**src/rtl/nes_pad_if.sv**
```systemverilog
// Pad-side bundle of the NES poller: serial data from the pads, shared latch/pulse,
// and the decoded per-pad button levels, press events and frame strobe.
interface nes_pad_if #(
    parameter int NUM_PADS = 1
);
    logic [NUM_PADS-1:0]   data_in;
    logic                  latch;
    logic                  pulse;
    logic [8*NUM_PADS-1:0] buttons;
    logic [8*NUM_PADS-1:0] pressed;
    logic                  frame_valid;
    logic                  busy;

    modport master (
        input  data_in,
        output latch, pulse, buttons, pressed, frame_valid, busy
    );

    modport slave (
        output data_in,
        input  latch, pulse, buttons, pressed, frame_valid, busy
    );
endinterface

```
**src/rtl/nes_pad_poller.sv**
```systemverilog
// NES controller poller: periodic latch/pulse sequence shared by all pads, 8-bit capture
// per pad, held levels plus one-cycle press events with optional auto-repeat.
module nes_pad_poller #(
    parameter int CLK_HZ        = 50000000,
    parameter int POLL_HZ       = 60,
    parameter int LATCH_CYC     = 600,
    parameter int GAP_CYC       = 300,
    parameter int HALF_CYC      = 300,
    parameter int NUM_PADS      = 1,
    parameter int REPEAT_FRAMES = 0
) (
    input  logic     clk,
    input  logic     reset,
    nes_pad_if.master pad
);
    localparam int PERIOD = CLK_HZ / POLL_HZ;
    localparam int PW     = (PERIOD > 1) ? $clog2(PERIOD) : 1;
    localparam int MAXC   = (LATCH_CYC > GAP_CYC) ? ((LATCH_CYC > HALF_CYC) ? LATCH_CYC : HALF_CYC)
                                                  : ((GAP_CYC > HALF_CYC) ? GAP_CYC : HALF_CYC);
    localparam int PHW    = (MAXC > 1) ? $clog2(MAXC) : 1;
    localparam int NB     = 8 * NUM_PADS;

    generate
        if (LATCH_CYC + GAP_CYC + 16 * HALF_CYC + 1 >= PERIOD) begin : g_bad_period
            $error("nes_pad_poller: frame does not fit in poll period");
        end
        if (LATCH_CYC < 1 || GAP_CYC < 1 || HALF_CYC < 1) begin : g_bad_width
            $error("nes_pad_poller: phase widths must be at least one cycle");
        end
        if ($bits(pad.buttons) != NB) begin : g_bad_if
            $error("nes_pad_poller: interface NUM_PADS does not match module");
        end
    endgenerate

    typedef enum logic [2:0] {
        S_IDLE,
        S_LATCH,
        S_GAP,
        S_HI,
        S_LO,
        S_DONE
    } state_t;

    state_t         state_q, state_d;
    logic [PW-1:0]  per_q, per_d;
    logic [PHW-1:0] cnt_q, cnt_d;
    logic [2:0]     bit_q, bit_d;
    logic           tick;
    logic           capture;

    logic           latch_q, latch_d;
    logic           pulse_q, pulse_d;
    logic           busy_q, busy_d;
    logic           fv_q, fv_d;
    logic [NB-1:0]  buttons_q, buttons_d;
    logic [NB-1:0]  pressed_q, pressed_d;
    logic [NB-1:0]  shift_vec;
    logic [NB-1:0]  press_vec;

    always_comb begin
        per_d = (per_q == PW'(PERIOD - 1)) ? '0 : per_q + PW'(1);
        tick  = (per_q == PW'(PERIOD - 1));
    end

    always_comb begin
        state_d = state_q;
        cnt_d   = cnt_q;
        bit_d   = bit_q;
        case (state_q)
            S_IDLE: begin
                cnt_d = '0;
                bit_d = '0;
                if (tick) state_d = S_LATCH;
            end
            S_LATCH: begin
                if (cnt_q == PHW'(LATCH_CYC - 1)) begin
                    state_d = S_GAP;
                    cnt_d   = '0;
                end else begin
                    cnt_d = cnt_q + PHW'(1);
                end
            end
            S_GAP: begin
                if (cnt_q == PHW'(GAP_CYC - 1)) begin
                    state_d = S_HI;
                    cnt_d   = '0;
                    bit_d   = '0;
                end else begin
                    cnt_d = cnt_q + PHW'(1);
                end
            end
            S_HI: begin
                if (cnt_q == PHW'(HALF_CYC - 1)) begin
                    state_d = S_LO;
                    cnt_d   = '0;
                end else begin
                    cnt_d = cnt_q + PHW'(1);
                end
            end
            S_LO: begin
                if (cnt_q == PHW'(HALF_CYC - 1)) begin
                    cnt_d = '0;
                    if (bit_q == 3'd7) begin
                        state_d = S_DONE;
                    end else begin
                        state_d = S_HI;
                        bit_d   = bit_q + 3'd1;
                    end
                end else begin
                    cnt_d = cnt_q + PHW'(1);
                end
            end
            S_DONE:  state_d = S_IDLE;
            default: state_d = S_IDLE;
        endcase
    end

    // Each bit is sampled on the edge that raises pulse for it; bit_d is its index.
    always_comb begin
        capture   = (state_d == S_HI) && (state_q != S_HI);
        latch_d   = (state_d == S_LATCH);
        pulse_d   = (state_d == S_HI);
        busy_d    = (state_d != S_IDLE);
        fv_d      = (state_d == S_DONE);
        buttons_d = fv_d ? shift_vec : buttons_q;
        pressed_d = fv_d ? press_vec : '0;
    end

    always_ff @(posedge clk) begin
        if (reset) begin
            state_q   <= S_IDLE;
            per_q     <= '0;
            cnt_q     <= '0;
            bit_q     <= '0;
            latch_q   <= 1'b0;
            pulse_q   <= 1'b0;
            busy_q    <= 1'b0;
            fv_q      <= 1'b0;
            buttons_q <= '0;
            pressed_q <= '0;
        end else begin
            state_q   <= state_d;
            per_q     <= per_d;
            cnt_q     <= cnt_d;
            bit_q     <= bit_d;
            latch_q   <= latch_d;
            pulse_q   <= pulse_d;
            busy_q    <= busy_d;
            fv_q      <= fv_d;
            buttons_q <= buttons_d;
            pressed_q <= pressed_d;
        end
    end

    genvar gi;
    generate
        for (gi = 0; gi < NUM_PADS; gi++) begin : g_pad
            logic       meta_q, meta_d;
            logic       sync_q, sync_d;
            logic [7:0] sr_q, sr_d;

            always_comb begin
                meta_d = pad.data_in[gi];
                sync_d = meta_q;
                sr_d   = sr_q;
                if (capture) sr_d[bit_d] = ~sync_q;
            end

            always_ff @(posedge clk) begin
                if (reset) begin
                    meta_q <= 1'b0;
                    sync_q <= 1'b0;
                    sr_q   <= '0;
                end else begin
                    meta_q <= meta_d;
                    sync_q <= sync_d;
                    sr_q   <= sr_d;
                end
            end

            assign shift_vec[8*gi +: 8] = sr_q;
        end

        for (gi = 0; gi < NB; gi++) begin : g_bit
            logic cur_b, old_b, press_d;
            assign cur_b = shift_vec[gi];
            assign old_b = buttons_q[gi];

            if (REPEAT_FRAMES > 0) begin : g_rep
                localparam int HW = $clog2(REPEAT_FRAMES + 1);
                logic [HW-1:0] hold_q, hold_d;

                // Counter tracks frames held since the last reported event.
                always_comb begin
                    press_d = 1'b0;
                    hold_d  = hold_q;
                    if (fv_d) begin
                        if (!cur_b) begin
                            hold_d = '0;
                        end else if (!old_b) begin
                            press_d = 1'b1;
                            hold_d  = '0;
                        end else if (hold_q == HW'(REPEAT_FRAMES - 1)) begin
                            press_d = 1'b1;
                            hold_d  = '0;
                        end else begin
                            hold_d = hold_q + HW'(1);
                        end
                    end
                end

                always_ff @(posedge clk) begin
                    if (reset) hold_q <= '0;
                    else       hold_q <= hold_d;
                end
            end else begin : g_edge
                always_comb press_d = cur_b && !old_b;
            end

            assign press_vec[gi] = press_d;
        end
    endgenerate

    assign pad.latch       = latch_q;
    assign pad.pulse       = pulse_q;
    assign pad.busy        = busy_q;
    assign pad.frame_valid = fv_q;
    assign pad.buttons     = buttons_q;
    assign pad.pressed     = pressed_q;
endmodule
```
**src/flat_wrapper.sv**
```systemverilog
// flat-port wrapper written by rule: the top's interface ports become plain ports
module nes_pad_poller_flat 
#(
    parameter int CLK_HZ        = 50000000,
    parameter int POLL_HZ       = 60,
    parameter int LATCH_CYC     = 600,
    parameter int GAP_CYC       = 300,
    parameter int HALF_CYC      = 300,
    parameter int NUM_PADS      = 1,
    parameter int REPEAT_FRAMES = 0
)
  (clk, reset, pad_data_in, pad_latch, pad_pulse, pad_buttons, pad_pressed, pad_frame_valid, pad_busy);
  nes_pad_if #(.NUM_PADS(NUM_PADS)) pad_i ();
  input  logic clk;
  input  logic reset;
  input wire logic [$bits(pad_i.data_in)-1:0] pad_data_in;
  output wire logic [$bits(pad_i.latch)-1:0] pad_latch;
  output wire logic [$bits(pad_i.pulse)-1:0] pad_pulse;
  output wire logic [$bits(pad_i.buttons)-1:0] pad_buttons;
  output wire logic [$bits(pad_i.pressed)-1:0] pad_pressed;
  output wire logic [$bits(pad_i.frame_valid)-1:0] pad_frame_valid;
  output wire logic [$bits(pad_i.busy)-1:0] pad_busy;
  assign pad_i.data_in = pad_data_in;
  assign pad_latch = pad_i.latch;
  assign pad_pulse = pad_i.pulse;
  assign pad_buttons = pad_i.buttons;
  assign pad_pressed = pad_i.pressed;
  assign pad_frame_valid = pad_i.frame_valid;
  assign pad_busy = pad_i.busy;
  nes_pad_poller #(.CLK_HZ(CLK_HZ), .POLL_HZ(POLL_HZ), .LATCH_CYC(LATCH_CYC), .GAP_CYC(GAP_CYC), .HALF_CYC(HALF_CYC), .NUM_PADS(NUM_PADS), .REPEAT_FRAMES(REPEAT_FRAMES)) u_core (.clk(clk), .reset(reset), .pad(pad_i));
endmodule
```
**config.mk**
```make
export PLATFORM = ihp-sg13g2
export DESIGN_NAME = nes_pad_poller_flat
export DESIGN_NICKNAME = d
export VERILOG_FILES = /design/src/rtl/nes_pad_if.sv /design/src/rtl/nes_pad_poller.sv /design/src/flat_wrapper.sv
export SDC_FILE = /design/constraint.sdc
export NUM_CORES = 1
export LEC_CHECK = 0
export BUFFER_PORTS_ARGS = -buffer_cell sg13g2_buf_2
export CAP_MARGIN = 20
export CORE_ASPECT_RATIO = 0.9
export CORE_MARGIN = 35
export CORE_UTILIZATION = 30
export CTS_CLUSTER_SIZE = 4
export DETAILED_ROUTE_END_ITERATION = 12
export PLACE_DENSITY = 0.56
export SYNTH_ARGS = -nofsm -noshare
export SYNTH_HDL_FRONTEND = slang
export SYNTH_SLANG_ARGS = --single-unit
```
**constraint.sdc**
```tcl
create_clock -name clk -period 2 [get_ports clk]
set_input_delay 0.3 -clock clk [delete_from_list [all_inputs] [get_ports clk]]
set_output_delay 0.3 -clock clk [all_outputs]
set_load 0.05 [all_outputs]
```
**ihp-sg13g2_excerpts/config.mk**
```make
# Some lines of ihp-sg13g2/config.mk
# The design's config.mk overrides what is set with ?=.
export DONT_USE_CELLS += \
sg13g2_lgcp_1 \
sg13g2_sighold \
sg13g2_slgcp_1 \
sg13g2_dfrbp_2
export MIN_ROUTING_LAYER    ?= Metal2
export MAX_ROUTING_LAYER    ?= Metal5
```
**ihp-sg13g2_excerpts/tech.lef**
```lef
# Some lines of ihp-sg13g2/lef/sg13g2_tech.lef
LAYER Metal2
  TYPE ROUTING ;
  DIRECTION VERTICAL ;
  PITCH 0.48 ;
  WIDTH 0.20 ;
END Metal2
LAYER Metal3
  TYPE ROUTING ;
  DIRECTION HORIZONTAL ;
  PITCH 0.42 ;
  WIDTH 0.20 ;
END Metal3
LAYER Metal4
  TYPE ROUTING ;
  DIRECTION VERTICAL ;
  PITCH 0.48 ;
  WIDTH 0.20 ;
END Metal4
LAYER Metal5
  TYPE ROUTING ;
  DIRECTION HORIZONTAL ;
  PITCH 0.42 ;
  WIDTH 0.20 ;
END Metal5
# Some lines of ihp-sg13g2/lef/sg13g2_stdcell.lef
SITE CoreSite
  CLASS CORE ;
  SIZE 0.48 BY 3.78 ;
END CoreSite
```
**ihp-sg13g2_excerpts/setRC.tcl**
```tcl
# Some lines of ihp-sg13g2/setRC.tcl
# Resistance in kohm and capacitance in pF, per um of wire. Final timing uses extracted values instead.
set_layer_rc -layer Metal2 -resistance 2.53519E-03 -capacitance 1.69121E-04
set_layer_rc -layer Metal3 -resistance 1.54329E-03 -capacitance 1.82832E-04
set_layer_rc -layer Metal4 -resistance 6.31424E-04 -capacitance 1.66454E-04
set_layer_rc -layer Metal5 -resistance 6.84051E-04 -capacitance 8.57431E-05
set_wire_rc -signal -resistance 2.07259E-03 -capacitance 1.73072E-04
set_wire_rc -clock -resistance 2.48603E-03 -capacitance 1.44812E-04
```
**ihp-sg13g2_excerpts/cells.lib**
```liberty
/* Parts of the Liberty data used for synthesis and timing (excerpt, values as in the source).
   Cells: for some kinds of gate, the type with the most instances after synthesis of the first run.
   It also covers part of the worst setup path after layout of the first run. Some of that path's
   arcs have their delay table, in full. Other cells, attributes and tables are omitted. */
/* ihp-sg13g2/lib/sg13g2_stdcell_typ_1p20V_25C.lib */
library (sg13g2_stdcell_typ_1p20V_25C) {
  delay_model : table_lookup;
  capacitive_load_unit (1,pf);
  leakage_power_unit : "1pW";
  time_unit : "1ns";
  voltage_unit : "1V";
  nom_temperature : 25;
  nom_voltage : 1.2;
  operating_conditions (sg13g2_stdcell_typ_1p20V_25C) {
    process : 1;
    temperature : 25;
    voltage : 1.2;
  }
  lu_table_template (TIMING_DELAY_7x7ds1) {
    variable_1 : input_net_transition;
    variable_2 : total_output_net_capacitance;
  }
  cell (sg13g2_a21oi_2) {
    area : 14.5152;
    pin (Y) {
      direction : "output";
      function : "!((A1*A2)+B1)";
      timing () {
        related_pin : "A2";
        timing_sense : negative_unate;
        timing_type : combinational;
        cell_rise (TIMING_DELAY_7x7ds1) {
          index_1 ("0.0186, 0.0966, 0.174, 0.3294, 0.6408, 1.263, 2.5074");
          index_2 ("0.001, 0.0468, 0.078, 0.1296, 0.216, 0.36, 0.6");
          values ( \
            "0.0509954, 0.185723, 0.276053, 0.425305, 0.674506, 1.09062, 1.78287", \
            "0.0785486, 0.218856, 0.309313, 0.458601, 0.708429, 1.12431, 1.81796", \
            "0.0945351, 0.246691, 0.338073, 0.487466, 0.737381, 1.15398, 1.84574", \
            "0.115043, 0.29586, 0.39299, 0.545452, 0.796008, 1.21197, 1.90491", \
            "0.139365, 0.374467, 0.487033, 0.653668, 0.913164, 1.33236, 2.02566", \
            "0.166534, 0.485578, 0.62723, 0.82579, 1.11708, 1.55978, 2.26214", \
            "0.203125, 0.633946, 0.824522, 1.08217, 1.43557, 1.9471, 2.70491" \
          );
        }
      }
    }
    pin (A1) {
      direction : "input";
      capacitance : 0.00581304;
    }
    pin (A2) {
      direction : "input";
      capacitance : 0.00608028;
    }
    pin (B1) {
      direction : "input";
      capacitance : 0.00564011;
    }
  }
  cell (sg13g2_dfrbpq_1) {
    area : 48.9888;
    cell_leakage_power : 510.516;
    pin (Q) {
      direction : "output";
      function : "IQ";
    }
    pin (CLK) {
      direction : "input";
      capacitance : 0.00276968;
    }
    pin (D) {
      direction : "input";
      capacitance : 0.00141962;
    }
    pin (RESET_B) {
      direction : "input";
      capacitance : 0.00508666;
    }
    ff (IQ,IQN) {
      clear : "RESET_B'";
      clocked_on : "CLK";
      next_state : "D";
    }
  }
  cell (sg13g2_nand2_1) {
    area : 7.2576;
    cell_leakage_power : 81.2456;
    pin (Y) {
      direction : "output";
      function : "!(A*B)";
    }
    pin (A) {
      direction : "input";
      capacitance : 0.00288593;
    }
    pin (B) {
      direction : "input";
      capacitance : 0.00297812;
    }
  }
  cell (sg13g2_nand2b_1) {
    area : 9.072;
    pin (Y) {
      direction : "output";
      function : "!(!A_N*B)";
      timing () {
        related_pin : "A_N";
        timing_sense : positive_unate;
        timing_type : combinational;
        cell_rise (TIMING_DELAY_7x7ds1) {
          index_1 ("0.0186, 0.0966, 0.174, 0.3294, 0.6408, 1.263, 2.5074");
          index_2 ("0.001, 0.0234, 0.039, 0.0648, 0.108, 0.18, 0.3");
          values ( \
            "0.0520899, 0.117563, 0.161084, 0.23316, 0.35317, 0.5536, 0.887144", \
            "0.0854411, 0.151485, 0.195193, 0.267197, 0.387421, 0.587662, 0.921631", \
            "0.106475, 0.173123, 0.216762, 0.288729, 0.409, 0.609352, 0.943071", \
            "0.136113, 0.205001, 0.248552, 0.320037, 0.440378, 0.640785, 0.97438", \
            "0.176159, 0.251246, 0.294552, 0.365985, 0.48575, 0.68581, 1.01954", \
            "0.230913, 0.318409, 0.361631, 0.432675, 0.552261, 0.75204, 1.08467", \
            "0.301708, 0.409804, 0.456663, 0.529058, 0.649462, 0.848381, 1.18183" \
          );
        }
      }
    }
    pin (A_N) {
      direction : "input";
      capacitance : 0.00224218;
    }
    pin (B) {
      direction : "input";
      capacitance : 0.00302537;
    }
  }
  cell (sg13g2_nor2_1) {
    area : 7.2576;
    cell_leakage_power : 82.9235;
    pin (Y) {
      direction : "output";
      function : "!(A+B)";
    }
    pin (A) {
      direction : "input";
      capacitance : 0.00304068;
    }
    pin (B) {
      direction : "input";
      capacitance : 0.00291906;
    }
  }
  cell (sg13g2_o21ai_1) {
    area : 9.072;
    pin (Y) {
      direction : "output";
      function : "!((A1+A2)*B1)";
      timing () {
        related_pin : "A2";
        timing_sense : negative_unate;
        timing_type : combinational;
        cell_rise (TIMING_DELAY_7x7ds1) {
          index_1 ("0.0186, 0.0966, 0.174, 0.3294, 0.6408, 1.263, 2.5074");
          index_2 ("0.001, 0.0234, 0.039, 0.0648, 0.108, 0.18, 0.3");
          values ( \
            "0.0584838, 0.216364, 0.323736, 0.501108, 0.797254, 1.29094, 2.11355", \
            "0.0878974, 0.251992, 0.359716, 0.537206, 0.834034, 1.32767, 2.1505", \
            "0.108542, 0.286795, 0.394957, 0.572486, 0.869307, 1.3633, 2.186", \
            "0.138326, 0.351492, 0.466028, 0.646014, 0.942668, 1.43697, 2.25916", \
            "0.182284, 0.454787, 0.590403, 0.787454, 1.09313, 1.58775, 2.4096", \
            "0.246029, 0.602823, 0.773941, 1.01491, 1.36082, 1.8818, 2.7062", \
            "0.341258, 0.812032, 1.03885, 1.34698, 1.78162, 2.39048, 3.28783" \
          );
        }
      }
    }
    pin (A1) {
      direction : "input";
      capacitance : 0.00337155;
    }
    pin (A2) {
      direction : "input";
      capacitance : 0.0033406;
    }
    pin (B1) {
      direction : "input";
      capacitance : 0.00320963;
    }
  }
}
```
## The excerpt's cells in the synthesized netlist of the first run

Cells by type:

| cell | count | area of all instances (sq um) |
|---|---|---|
| dfrbpq_1 | 66 | 3233.3 |
| nor2_1 | 55 | 399.2 |
| nand2_1 | 19 | 137.9 |
| a21oi_2 | 9 | 130.6 |
| o21ai_1 | 6 | 54.4 |
| nand2b_1 | 4 | 36.3 |
| other types (27) | 171 | 1854.2 |
| total | 330 | 5845.9 |

## Cell delays on the worst setup path of the routed design of the first run

With extracted wires. A load is pins plus wire; the timer also models wire resistance, so a delay can differ from the table's value at that load.

| launch | value |
|---|---|
| path kind | flip-flop to flip-flop |
| clock arrival at the launching flip-flop | 0.2863 ns |

Arcs:

| cell | timing arc | edge in and out | wire delay to the input (ns) | input slew (ns) | output load (pF) | arc delay (ns) | output arrival (ns) |
|---|---|---|---|---|---|---|---|
| dfrbpq_1 | CLK to Q | rise to rise | 0.0000 | 0.0275 | 0.0165 | 0.2058 | 0.4921 |
| nand3_1 | C to Y | rise to fall | 0.0000 | 0.0750 | 0.0103 | 0.1337 | 0.6258 |
| nor4_2 | A to Y | fall to rise | 0.0001 | 0.1116 | 0.0127 | 0.2102 | 0.8362 |
| nand2b_1 | A_N to Y | rise to rise | 0.0001 | 0.1637 | 0.0082 | 0.1251 | 0.9614 |
| nand3_1 | A to Y | rise to fall | 0.0001 | 0.0528 | 0.0160 | 0.1494 | 1.1108 |
| o21ai_1 | A2 to Y | fall to rise | 0.0002 | 0.1530 | 0.0190 | 0.2425 | 1.3535 |
| buf_1 | A to X | rise to rise | 0.0003 | 0.2245 | 0.0266 | 0.1900 | 1.5439 |
| buf_1 | A to X | rise to rise | 0.0003 | 0.1157 | 0.0273 | 0.1653 | 1.7095 |
| nand2_2 | B to Y | rise to fall | 0.0002 | 0.1175 | 0.0068 | 0.0759 | 1.7856 |
| a21oi_2 | A2 to Y | fall to rise | 0.0001 | 0.0420 | 0.0046 | 0.0701 | 1.8557 |

| end of the path | value |
|---|---|
| arrival | 1.8558 ns |
| required time | 2.1684 ns |
| setup slack | 0.3127 ns |

==> flow_metrics.py, run 1 <==
metrics = {
    "status": {
        "outcome": "finished with violations",
        "violations": "max-fanout violations",
    },
    "sta": {
        "rsz0062_at_grt": "false",
        "finalSetupTns_ps": 0,
        "fmax_mhz": 593,
        "tightest_slew_ps": 330,
        "finalSetupViolations": 0,
        "finalHoldViolCount": 0,
        "fanout_violations": 1,
        "min_period_ps": 1690,
        "slew_headroom_pct": 86.8,
        "period_share_pct": 84.4,
        "fin_skew_ps": 14.2,
        "slew_viol_final": 0,
    },
    "yosys": {
        "syn-cell-area_um2": 5850,
        "synth_compound_area_share_pct": 5.34,
        "synth_area_leader_cell": "dfrbpq_1",
        "synth_comb_area_leader": "simple AND/OR/NAND/NOR gates",
        "ys_types": 33,
        "synthFlopType": "dfrbpq_1",
        "avgSynthCellArea_um2": 17.7,
        "synth.top_cell.area_share_pct": 55.3,
        "yosysWarnings": 1,
        "synth_most_common_cell": "dfrbpq_1",
        "ys_ff_latch": 66,
        "synth_cells": 330,
        "yosys.area_share.simple_pct": 26.6,
        "synth_xor_area_share_pct": 6.70,
        "ys_top_cells_by_area": "dfrbpq_1 (55%), nor2_1 (6.8%), xnor2_1 (4.2%)",
        "seq_area_frac_synth_pct": 55.3,
        "synth.area.mux_share_pct": 2.17,
        "ys_top_cells_by_count": "dfrbpq_1 (66), nor2_1 (55), nand2_1 (19)",
    },
    "placed_design": {
        "portBuffers": 22,
        "dp_hpwl_mm": 6.75,
        "gp_congestion": 0.491,
    },
    "clock_network": {
        "cts_setup_buffers": 0,
        "cts-root-buf": "buf_8",
        "clock_latency_ps": 300,
        "holdBufCountCts": 0,
        "clock_path_buffers": 2,
        "cts_resized": 0,
        "clock_sinks": 66,
        "cts_tree": "built",
        "cts.clk_slew.worst_paths_ps": 30,
        "cts_buffers": 17,
        "htree_levels": 4,
    },
    "setup_path": {
        "startpoint_type": "flop",
        "critPathCaptureType": "flop",
        "slowest_delay_ps": 240,
        "crit_slowest_cell": "o21ai_1",
        "path_class": "reg2reg",
        "crit_path_max_fanout": 7,
        "r2r_slack_ps": 310,
        "worstPathCellList": "nand3_1 -> nor4_2 -> nand2b_1 -> nand3_1 -> o21ai_1 -> buf_1 -> buf_1 -> nand2_2 -> a21oi_2",
        "critPathArrivalTime_ps": 1860,
        "cp.required_ps": 2170,
    },
    "finish": {
        "fill_cells": 1192,
        "drive_above_1_share_pct": 14.7,
        "nets": 440,
        "multi_input_area_um2": 2390,
        "antenna_cells": 0,
        "synthToLayoutAreaGrowth_pct": 25.1,
        "final_util_pct": 38.7,
        "ff_latch_area_um2": 3230,
    },
    "route": {
        "drc": 0,
        "viasPerCell": 5.19,
        "metal4WireLength_um": 84,
        "ant_nets": 0,
        "top_layer": "Metal4",
        "metal2_length_mm": 4.55,
        "drtIter0Drc": 119,
        "wl_metal3_mm": 4.25,
        "routed_wl_mm": 8.88,
        "dr.pass1.iters": 4,
        "vias": 2329,
        "wl_per_cell_um": 19.8,
    },
    "floorplan": {
        "chipWidth_um": 217,
        "start_util_pct": 31.0,
        "rows": 34,
        "coreArea_um2": 18900,
        "fp.dieH_um": 202,
        "io-pin-count": 23,
        "taps": 0,
        "dieArea_um2": 44000,
    },
    "grt": {
        "grt_pass1_wl_mm": 15.1,
        "grt_max_degree": 17,
        "grtUsageTotal_pct": 2.94,
        "antenna_found_initial": 0,
        "overflow": 0,
        "grt_pass1_vias": 2494,
    },
    "worst_hold_path": {
        "hold_path.class": "in2reg",
    },
    "power": {
        "p_per_area_nw_per_um2": 484,
        "ir_worst_vdd_v": 0.00632,
        "leakage_uw": 0.757,
    },
    "job": {
        "max_cap_viol_count": 0,
    },
}
placed cells by master (no fill, tap or decap), drive strengths merged, types with 7 or more instances in the layout:
cell type   n
nor2       56
a21oi      15
and2       10
inv        31
xnor2      17
tiehi      66
xor2       10
nor2b       9
or2        12
mux2        7
dfrbpq     66
buf        52
nand3      14
nor4       10
nand2      27
nor3       15
critical path, delay by kind of cell, from the launching register on:
family | cells | cell delay, ps
AOI/OAI and AO/OA | 2 | 310
DFF | 1 | 210
and+or+nand+nor | 5 | 700
buffers and inverters | 2 | 360
layout make-up:
type	count	share of cell area, %
Timing Repair Buffer	35	4.02
Tie cell	66	6.55
Clock buffer	17	10.2
Sequential cell	66	44.2
Clock inverter	14	1.04
Multi-Input combinational cell	234	32.7
Inverter	17	1.27
through the flow:
step	hold WS (ps)	cell area, um2	setup WS, ps	total power [uW]	cells
6_report	146	7310	313	3540	449
5_1_grt	106	7310	94.9	3650	449
4_1_cts	137	7310	305	3580	449
3_5_place_dp	261	6490	318	1850	418
3_3_place_gp	251	6490	359	1850	418
2_1_floorplan	246	6320	589	1840	395
kinds of logic (layout without fill, tap and decap cells):
logic type / after synthesis / in the layout
other: 1 / 66
multiplexers: 7 / 7
AO/OA/AOI/OAI: 27 / 27
AND/OR/NAND/NOR: 173 / 173
buffers and inverters: 29 / 83
flip-flops: 66 / 66
XOR/XNOR: 27 / 27
power by group:
part	switching (uW)	internal (uW)
combinational	28.3	7.43
sequential	3.99	1790
clock	490	1220
total	522	3020
final timing paths:
| path | start | end | depth (start not counted) |
|---|---|---|---|
| worst max register to register | u_core.cnt_q[2] | u_core.pad.buttons[2] | 9 |
| worst min register to register | u_core.g_pad[0].meta_q | u_core.g_pad[0].sync_q | 1 |
| worst min-delay path | reset | u_core.g_pad[0].meta_q | 2 |
| worst max-delay path | u_core.cnt_q[2] | u_core.pad.buttons[2] | 9 |
state kept, by name, indices dropped and copies added, names as in the netlist, 3 cells and up:
name                flops
u_core.per_q           20
u_core.cnt_q           10
u_core.g_pad.sr_q       8
u_core.pad.buttons      8
u_core.pad.pressed      8
u_core.bit_q            3
u_core.state_q          3
routing by layer:
metal | vias to the layer above | global-route usage, %
Metal4 | 0 | 0
Metal3 | 17 | 5.10
Metal1 | 1310 | -
Metal5 | - | 0
Metal2 | 1002 | 6.83
(Power assumes the default switching activity.)
==> run 2: changes to the inputs <==
--- a/config.mk
+++ b/config.mk
@@ -12,7 +12,7 @@
 export CORE_UTILIZATION = 30
 export CTS_CLUSTER_SIZE = 4
 export DETAILED_ROUTE_END_ITERATION = 12
-export PLACE_DENSITY = 0.56
+export PLACE_DENSITY = 0.58
 export SYNTH_ARGS = -nofsm -noshare
 export SYNTH_HDL_FRONTEND = slang
 export SYNTH_SLANG_ARGS = --single-unit
==> constraint.sdc (replaced) <==
create_clock -name clk -period 1.5 [get_ports clk]
set_input_delay 0.225 -clock clk [delete_from_list [all_inputs] [get_ports clk]]
set_output_delay 0.225 -clock clk [all_outputs]
set_load 0.05 [all_outputs]
==> run 2 against run 1 <==
- the flow still finishes with violations (max-fanout violations)
- count of clock-buffer cells in the layout did not move
- final cell count rose by 13%
- non-clock buffer count rose by 58
- largest power group unchanged
==> flow_metrics.py, run 2 (synthesis results as in run 1) <==
metrics = {
    "sta": {
        "finalSetupViolations": 0,
        "min_period_ps": 1490,
        "tightest_slew_ps": 273,
        "period_share_pct": 99.3,
        "fmax_mhz": 671,
        "slew_headroom_pct": 89.1,
        "fanout_violations": 1,
        "fin_skew_ps": 4.67,
        "slew_viol_final": 0,
        "rsz0062_at_grt": "true",
        "finalHoldViolCount": 0,
        "setup_slack_ps": 10.2,
    },
    "finish": {
        "multi_input_area_um2": 2520,
        "largest_register_ffs": 20,
        "nets": 498,
        "reg.largest.list": "u_core.per_q (20), u_core.cnt_q (10)",
        "regMostFlops": "u_core.per_q",
        "final_util_pct": 42.6,
        "ff_latch_area_um2": 3240,
        "synthToLayoutAreaGrowth_pct": 37.4,
        "final_common_cell": "tiehi",
        "finalInstanceArea_um2": 8030,
        "antenna_cells": 0,
        "fill_cells": 1169,
        "mostFrequentLayoutCells": "tiehi (66), dfrbpq_1 (62), buf_1 (57)",
        "drive_above_1_share_pct": 20.5,
    },
    "setup_path": {
        "r2r_slack_ps": 10,
        "slowest_delay_ps": 200,
        "critPathArrivalTime_ps": 1660,
        "path_buf_inv": 0,
        "path_common_cell": "nand2_1",
        "cp.required_ps": 1670,
        "critPathCaptureType": "flop",
        "path_class": "reg2reg",
        "worstPathCellList": "nand2b_1 -> nor4_2 -> nand2_1 -> o21ai_1 -> nand2_1 -> nor4_1 -> mux2_1",
        "startpoint_type": "flop",
        "cp_top_family": "simple AND/OR/NAND/NOR gates",
        "crit_path_max_fanout": 4,
        "crit_slowest_cell": "nor4_2",
    },
    "grt": {
        "overflow": 0,
        "grt_pass1_wl_mm": 15.6,
        "antenna_found_initial": 0,
        "grtUsageTotal_pct": 3.02,
        "grt_max_degree": 17,
        "grt_pass1_vias": 2678,
    },
    "clock_network": {
        "holdBufCountCts": 0,
        "cts-root-buf": "buf_8",
        "cts.clk_slew.worst_paths_ps": 30,
        "clock_latency_ps": 290,
        "htree_levels": 4,
        "clock_sinks": 66,
        "clock_path_buffers": 2,
        "cts_tree": "built",
        "cts_buffers": 17,
    },
    "worst_hold_path": {
        "hold_path.class": "in2reg",
    },
    "floorplan": {
        "io-pin-count": 23,
        "taps": 0,
        "coreArea_um2": 18900,
        "dieArea_um2": 44000,
        "rows": 34,
        "fp.dieH_um": 202,
        "chipWidth_um": 217,
        "start_util_pct": 31.0,
    },
    "power": {
        "ir_worst_vdd_v": 0.00845,
        "p_per_area_nw_per_um2": 588,
        "leakage_uw": 0.719,
        "p_total_uw": 4730,
    },
    "status": {
        "outcome": "finished with violations",
        "violations": "max-fanout violations",
    },
    "route": {
        "drc": 0,
        "routed_wl_mm": 9.48,
        "vias": 2505,
        "wl_per_cell_um": 18.7,
        "ant_nets": 0,
        "viasPerCell": 4.94,
        "drtIter0Drc": 100,
        "dr.pass1.iters": 4,
    },
    "placed_design": {
        "gp_congestion": 0.481,
        "dp_hpwl_mm": 7.22,
        "placed_cell_area_um2": 6900,
        "portBuffers": 22,
        "place_ws_ps": -66.3,
    },
    "job": {
        "max_cap_viol_count": 0,
    },
}
-- run 2: per-stage QoR --
step	hold WS, ps	TNS, ps	std cells
floorplan	246	0	395
global placement	248	-26.8	470
detailed placement	251	-490	470
CTS	75.7	0	504
global route	78.5	-1690	507
finish	86.3	0	507
-- run 2: power by group --
group / internal, uW / switching, uW / total (uW)
combinational: 13.2 / 42.2 / 55.4
sequential: 2390 / 2.97 / 2400
clock: 1620 / 654 / 2270
-- run 2: final timing paths --
check / end / from / depth (start not counted)
max: u_core.g_pad[0].sr_q[2] / u_core.cnt_q[9] / 7
min: u_core.g_pad[0].meta_q / pad_data_in / 2
max reg2reg: u_core.g_pad[0].sr_q[2] / u_core.cnt_q[9] / 7
min reg2reg: u_core.g_pad[0].sync_q / u_core.g_pad[0].meta_q / 1
-- run 2: cell type report --
| cell class | count | share of cell area (%) |
|---|---|---|
| Sequential cell | 66 | 40.3 |
| Timing Repair Buffer | 93 | 10.8 |
| Tie cell | 66 | 5.96 |
| Inverter | 17 | 1.22 |
| Clock buffer | 17 | 9.33 |
| Clock inverter | 14 | 0.949 |
| Multi-Input combinational cell | 234 | 31.4 |
-- run 2: worst register-to-register path: stages, from the launching register on --
cell,delay [ps]
dfrbpq_2,190
nand2b_1,90
nor4_2,200
nand2_1,150
o21ai_1,180
nand2_1,200
nor4_1,170
mux2_1,190
-- run 2: timing repair --
item,4_1_cts,5_1_grt
endpoints found under the hold margin,0,0
endpoints found under the setup margin,19,24
setup buffers,3,4
resized for setup,3,36
pin swaps,4,22
-- run 2: metal layers --
layer   routed length (um)  track usage (%)  vias up
Metal5                   4                0        -
Metal3                3970             4.86       32
Metal1                   -                -     1425
Metal2                5380             7.47     1046
Metal4                 124                0        2
==> run 3: changes to the inputs <==
--- a/config.mk
+++ b/config.mk
@@ -12,7 +12,7 @@
 export CORE_UTILIZATION = 30
 export CTS_CLUSTER_SIZE = 4
 export DETAILED_ROUTE_END_ITERATION = 12
-export PLACE_DENSITY = 0.58
+export PLACE_DENSITY = 0.56
 export SYNTH_ARGS = -nofsm -noshare
 export SYNTH_HDL_FRONTEND = slang
 export SYNTH_SLANG_ARGS = --single-unit
==> constraint.sdc (replaced) <==
create_clock -name clk -period 1.6 [get_ports clk]
set_input_delay 0.24 -clock clk [delete_from_list [all_inputs] [get_ports clk]]
set_output_delay 0.24 -clock clk [all_outputs]
set_load 0.05 [all_outputs]
==> run 3 against run 2 <==
- the flow still finishes with violations (max-fanout violations)
- fmax is 2.0% lower
- clock skew is 1.5 ps lower
- sequential share of layout area is 2.3 points higher
- count of clock-buffer cells in the layout stayed put
- global-route usage is 0.097 points lower
- power is 6.3% lower
- utilization is 2.3 points lower
- combinational power is 14% lower
- first-iteration DRC count is 57% lower
- final cell count is 5.7% lower
- sequential power is 6% lower
- largest power group unchanged
==> flow_metrics.py, run 3 (synthesis results as in run 1) <==
metrics = {
    "floorplan": {
        "fp.dieH_um": 202,
        "rows": 34,
        "chipWidth_um": 217,
        "coreArea_um2": 18900,
        "start_util_pct": 31.0,
        "taps": 0,
        "dieArea_um2": 44000,
        "io-pin-count": 23,
    },
    "route": {
        "ant_nets": 0,
        "viasPerCell": 5.12,
        "dr.pass1.iters": 4,
        "routed_wl_mm": 9.38,
        "drtIter0Drc": 43,
        "drc": 0,
        "vias": 2447,
        "wl_per_cell_um": 19.6,
    },
    "sta": {
        "finalHoldViolCount": 0,
        "slew_viol_final": 0,
        "period_share_pct": 95.1,
        "fin_skew_ps": 3.16,
        "rsz0062_at_grt": "true",
        "fanout_violations": 1,
        "fmax_mhz": 658,
        "min_period_ps": 1520,
        "tightest_slew_ps": 247,
        "slew_headroom_pct": 90.1,
        "finalSetupViolations": 0,
    },
    "finish": {
        "regMostFlops": "u_core.per_q",
        "largest_register_ffs": 20,
        "finalInstanceArea_um2": 7590,
        "nets": 469,
        "drive_above_1_share_pct": 15.9,
        "antenna_cells": 0,
        "synthToLayoutAreaGrowth_pct": 29.9,
        "mostFrequentLayoutCells": "tiehi (66), dfrbpq_1 (64), nor2_1 (55)",
        "final_common_cell": "tiehi",
        "layoutNonFillerInstCount": 478,
        "reg.largest.list": "u_core.per_q (20), u_core.cnt_q (10)",
    },
    "status": {
        "outcome": "finished with violations",
        "violations": "max-fanout violations",
    },
    "power": {
        "ir_worst_vdd_v": 0.00615,
        "leakage_uw": 0.744,
        "p_total_uw": 4430,
        "p_per_area_nw_per_um2": 583,
    },
    "placed_design": {
        "gp_congestion": 0.493,
        "placed_cell_area_um2": 6630,
        "dp_hpwl_mm": 7.10,
        "portBuffers": 22,
        "dp.cells": 433,
    },
    "clock_network": {
        "clock_latency_ps": 290,
        "cts_buffers": 17,
        "clock_path_buffers": 2,
        "clock_sinks": 66,
        "cts_tree": "built",
        "cts-root-buf": "buf_8",
        "cts.clk_slew.worst_paths_ps": 30,
        "htree_levels": 4,
    },
    "job": {
        "max_cap_viol_count": 0,
    },
    "grt": {
        "grt_pass1_vias": 2516,
        "grtUsageTotal_pct": 2.92,
        "grt_max_degree": 17,
        "grt_pass1_wl_mm": 15.0,
        "antenna_found_initial": 0,
        "overflow": 0,
    },
    "setup_path": {
        "crit_path_max_fanout": 5,
        "r2r_slack_ps": 80,
        "path_class": "reg2reg",
        "critPathCaptureType": "flop",
        "startpoint_type": "flop",
        "critPathArrivalTime_ps": 1690,
        "cp.required_ps": 1770,
    },
    "worst_hold_path": {
        "hold_path.class": "in2reg",
    },
}
-- run 3: cell count changes in the layout (fill, tap and decap cells not counted), moves of 7 or more --
cell    previous run  this run
nor3_1             6        15
nor3_2             9         0
buf_8             10         3
buf_1             57        37
-- run 3: worst paths after layout --
path / from / endpoint / cells past startpoint
max: u_core.cnt_q[0] / u_core.g_pad[0].sr_q[6] / 8
min: pad_data_in / u_core.g_pad[0].meta_q / 2
max reg2reg: u_core.cnt_q[0] / u_core.g_pad[0].sr_q[6] / 8
min reg2reg: u_core.g_pad[0].meta_q / u_core.g_pad[0].sync_q / 1
-- run 3: critical path: stages, from the launching register on --
cell and delay, ps:
dfrbpq_1 220, nand2_1 100, nor4_2 180, buf_1 140
and3_1 140, a221oi_1 90, and2_1 130, nor4_1 210
mux2_1 200
-- run 3: where the power goes --
| group | internal [uW] | switching (uW) |
|---|---|---|
| registers | 2240 | 3.77 |
| logic | 10.1 | 37.5 |
| clock network | 1520 | 615 |
-- run 3: timing repair --
action / in CTS / in global routing
setup endpoints to repair: 0 / 17
setup buffers: 0 / 14
resized for setup: 0 / 5
hold buffers: 0 / 0
-- run 3: cell type report --
type                    count  area [um2]
repair buffers             64         553
clock buffers              17         749
inverters                  17        92.5
tie cells                  66         479
clock inverters            14        76.2
flip-flops and latches     66        3240
multi-input cells         234        2410
fillers                  1172       11300
-- run 3: per-layer routing --
| metal | share of wire, % | wire, um | track usage (%) | vias up |
|---|---|---|---|---|
| Metal2 | 52 | 4900 | 6.83 | 1051 |
| Metal3 | 46 | 4340 | 5.03 | 29 |
| Metal5 | 0 | 0 | 0 | - |
| Metal4 | 1.6 | 146 | 0 | 0 |
| Metal1 | - | - | - | 1367 |
-- run 3: metrics by stage --
stage               hold slack (ps)  util, %  setup TNS (ps)  setup WS (ps)
floorplan                       246        -               0            189
global placement                250     35.1               0           43.2
detailed placement              254     35.1               0           21.1
CTS                             101     39.5               0           20.7
global route                   86.4     40.2           -51.5          -35.6
finish                          105     40.2               0           79.2
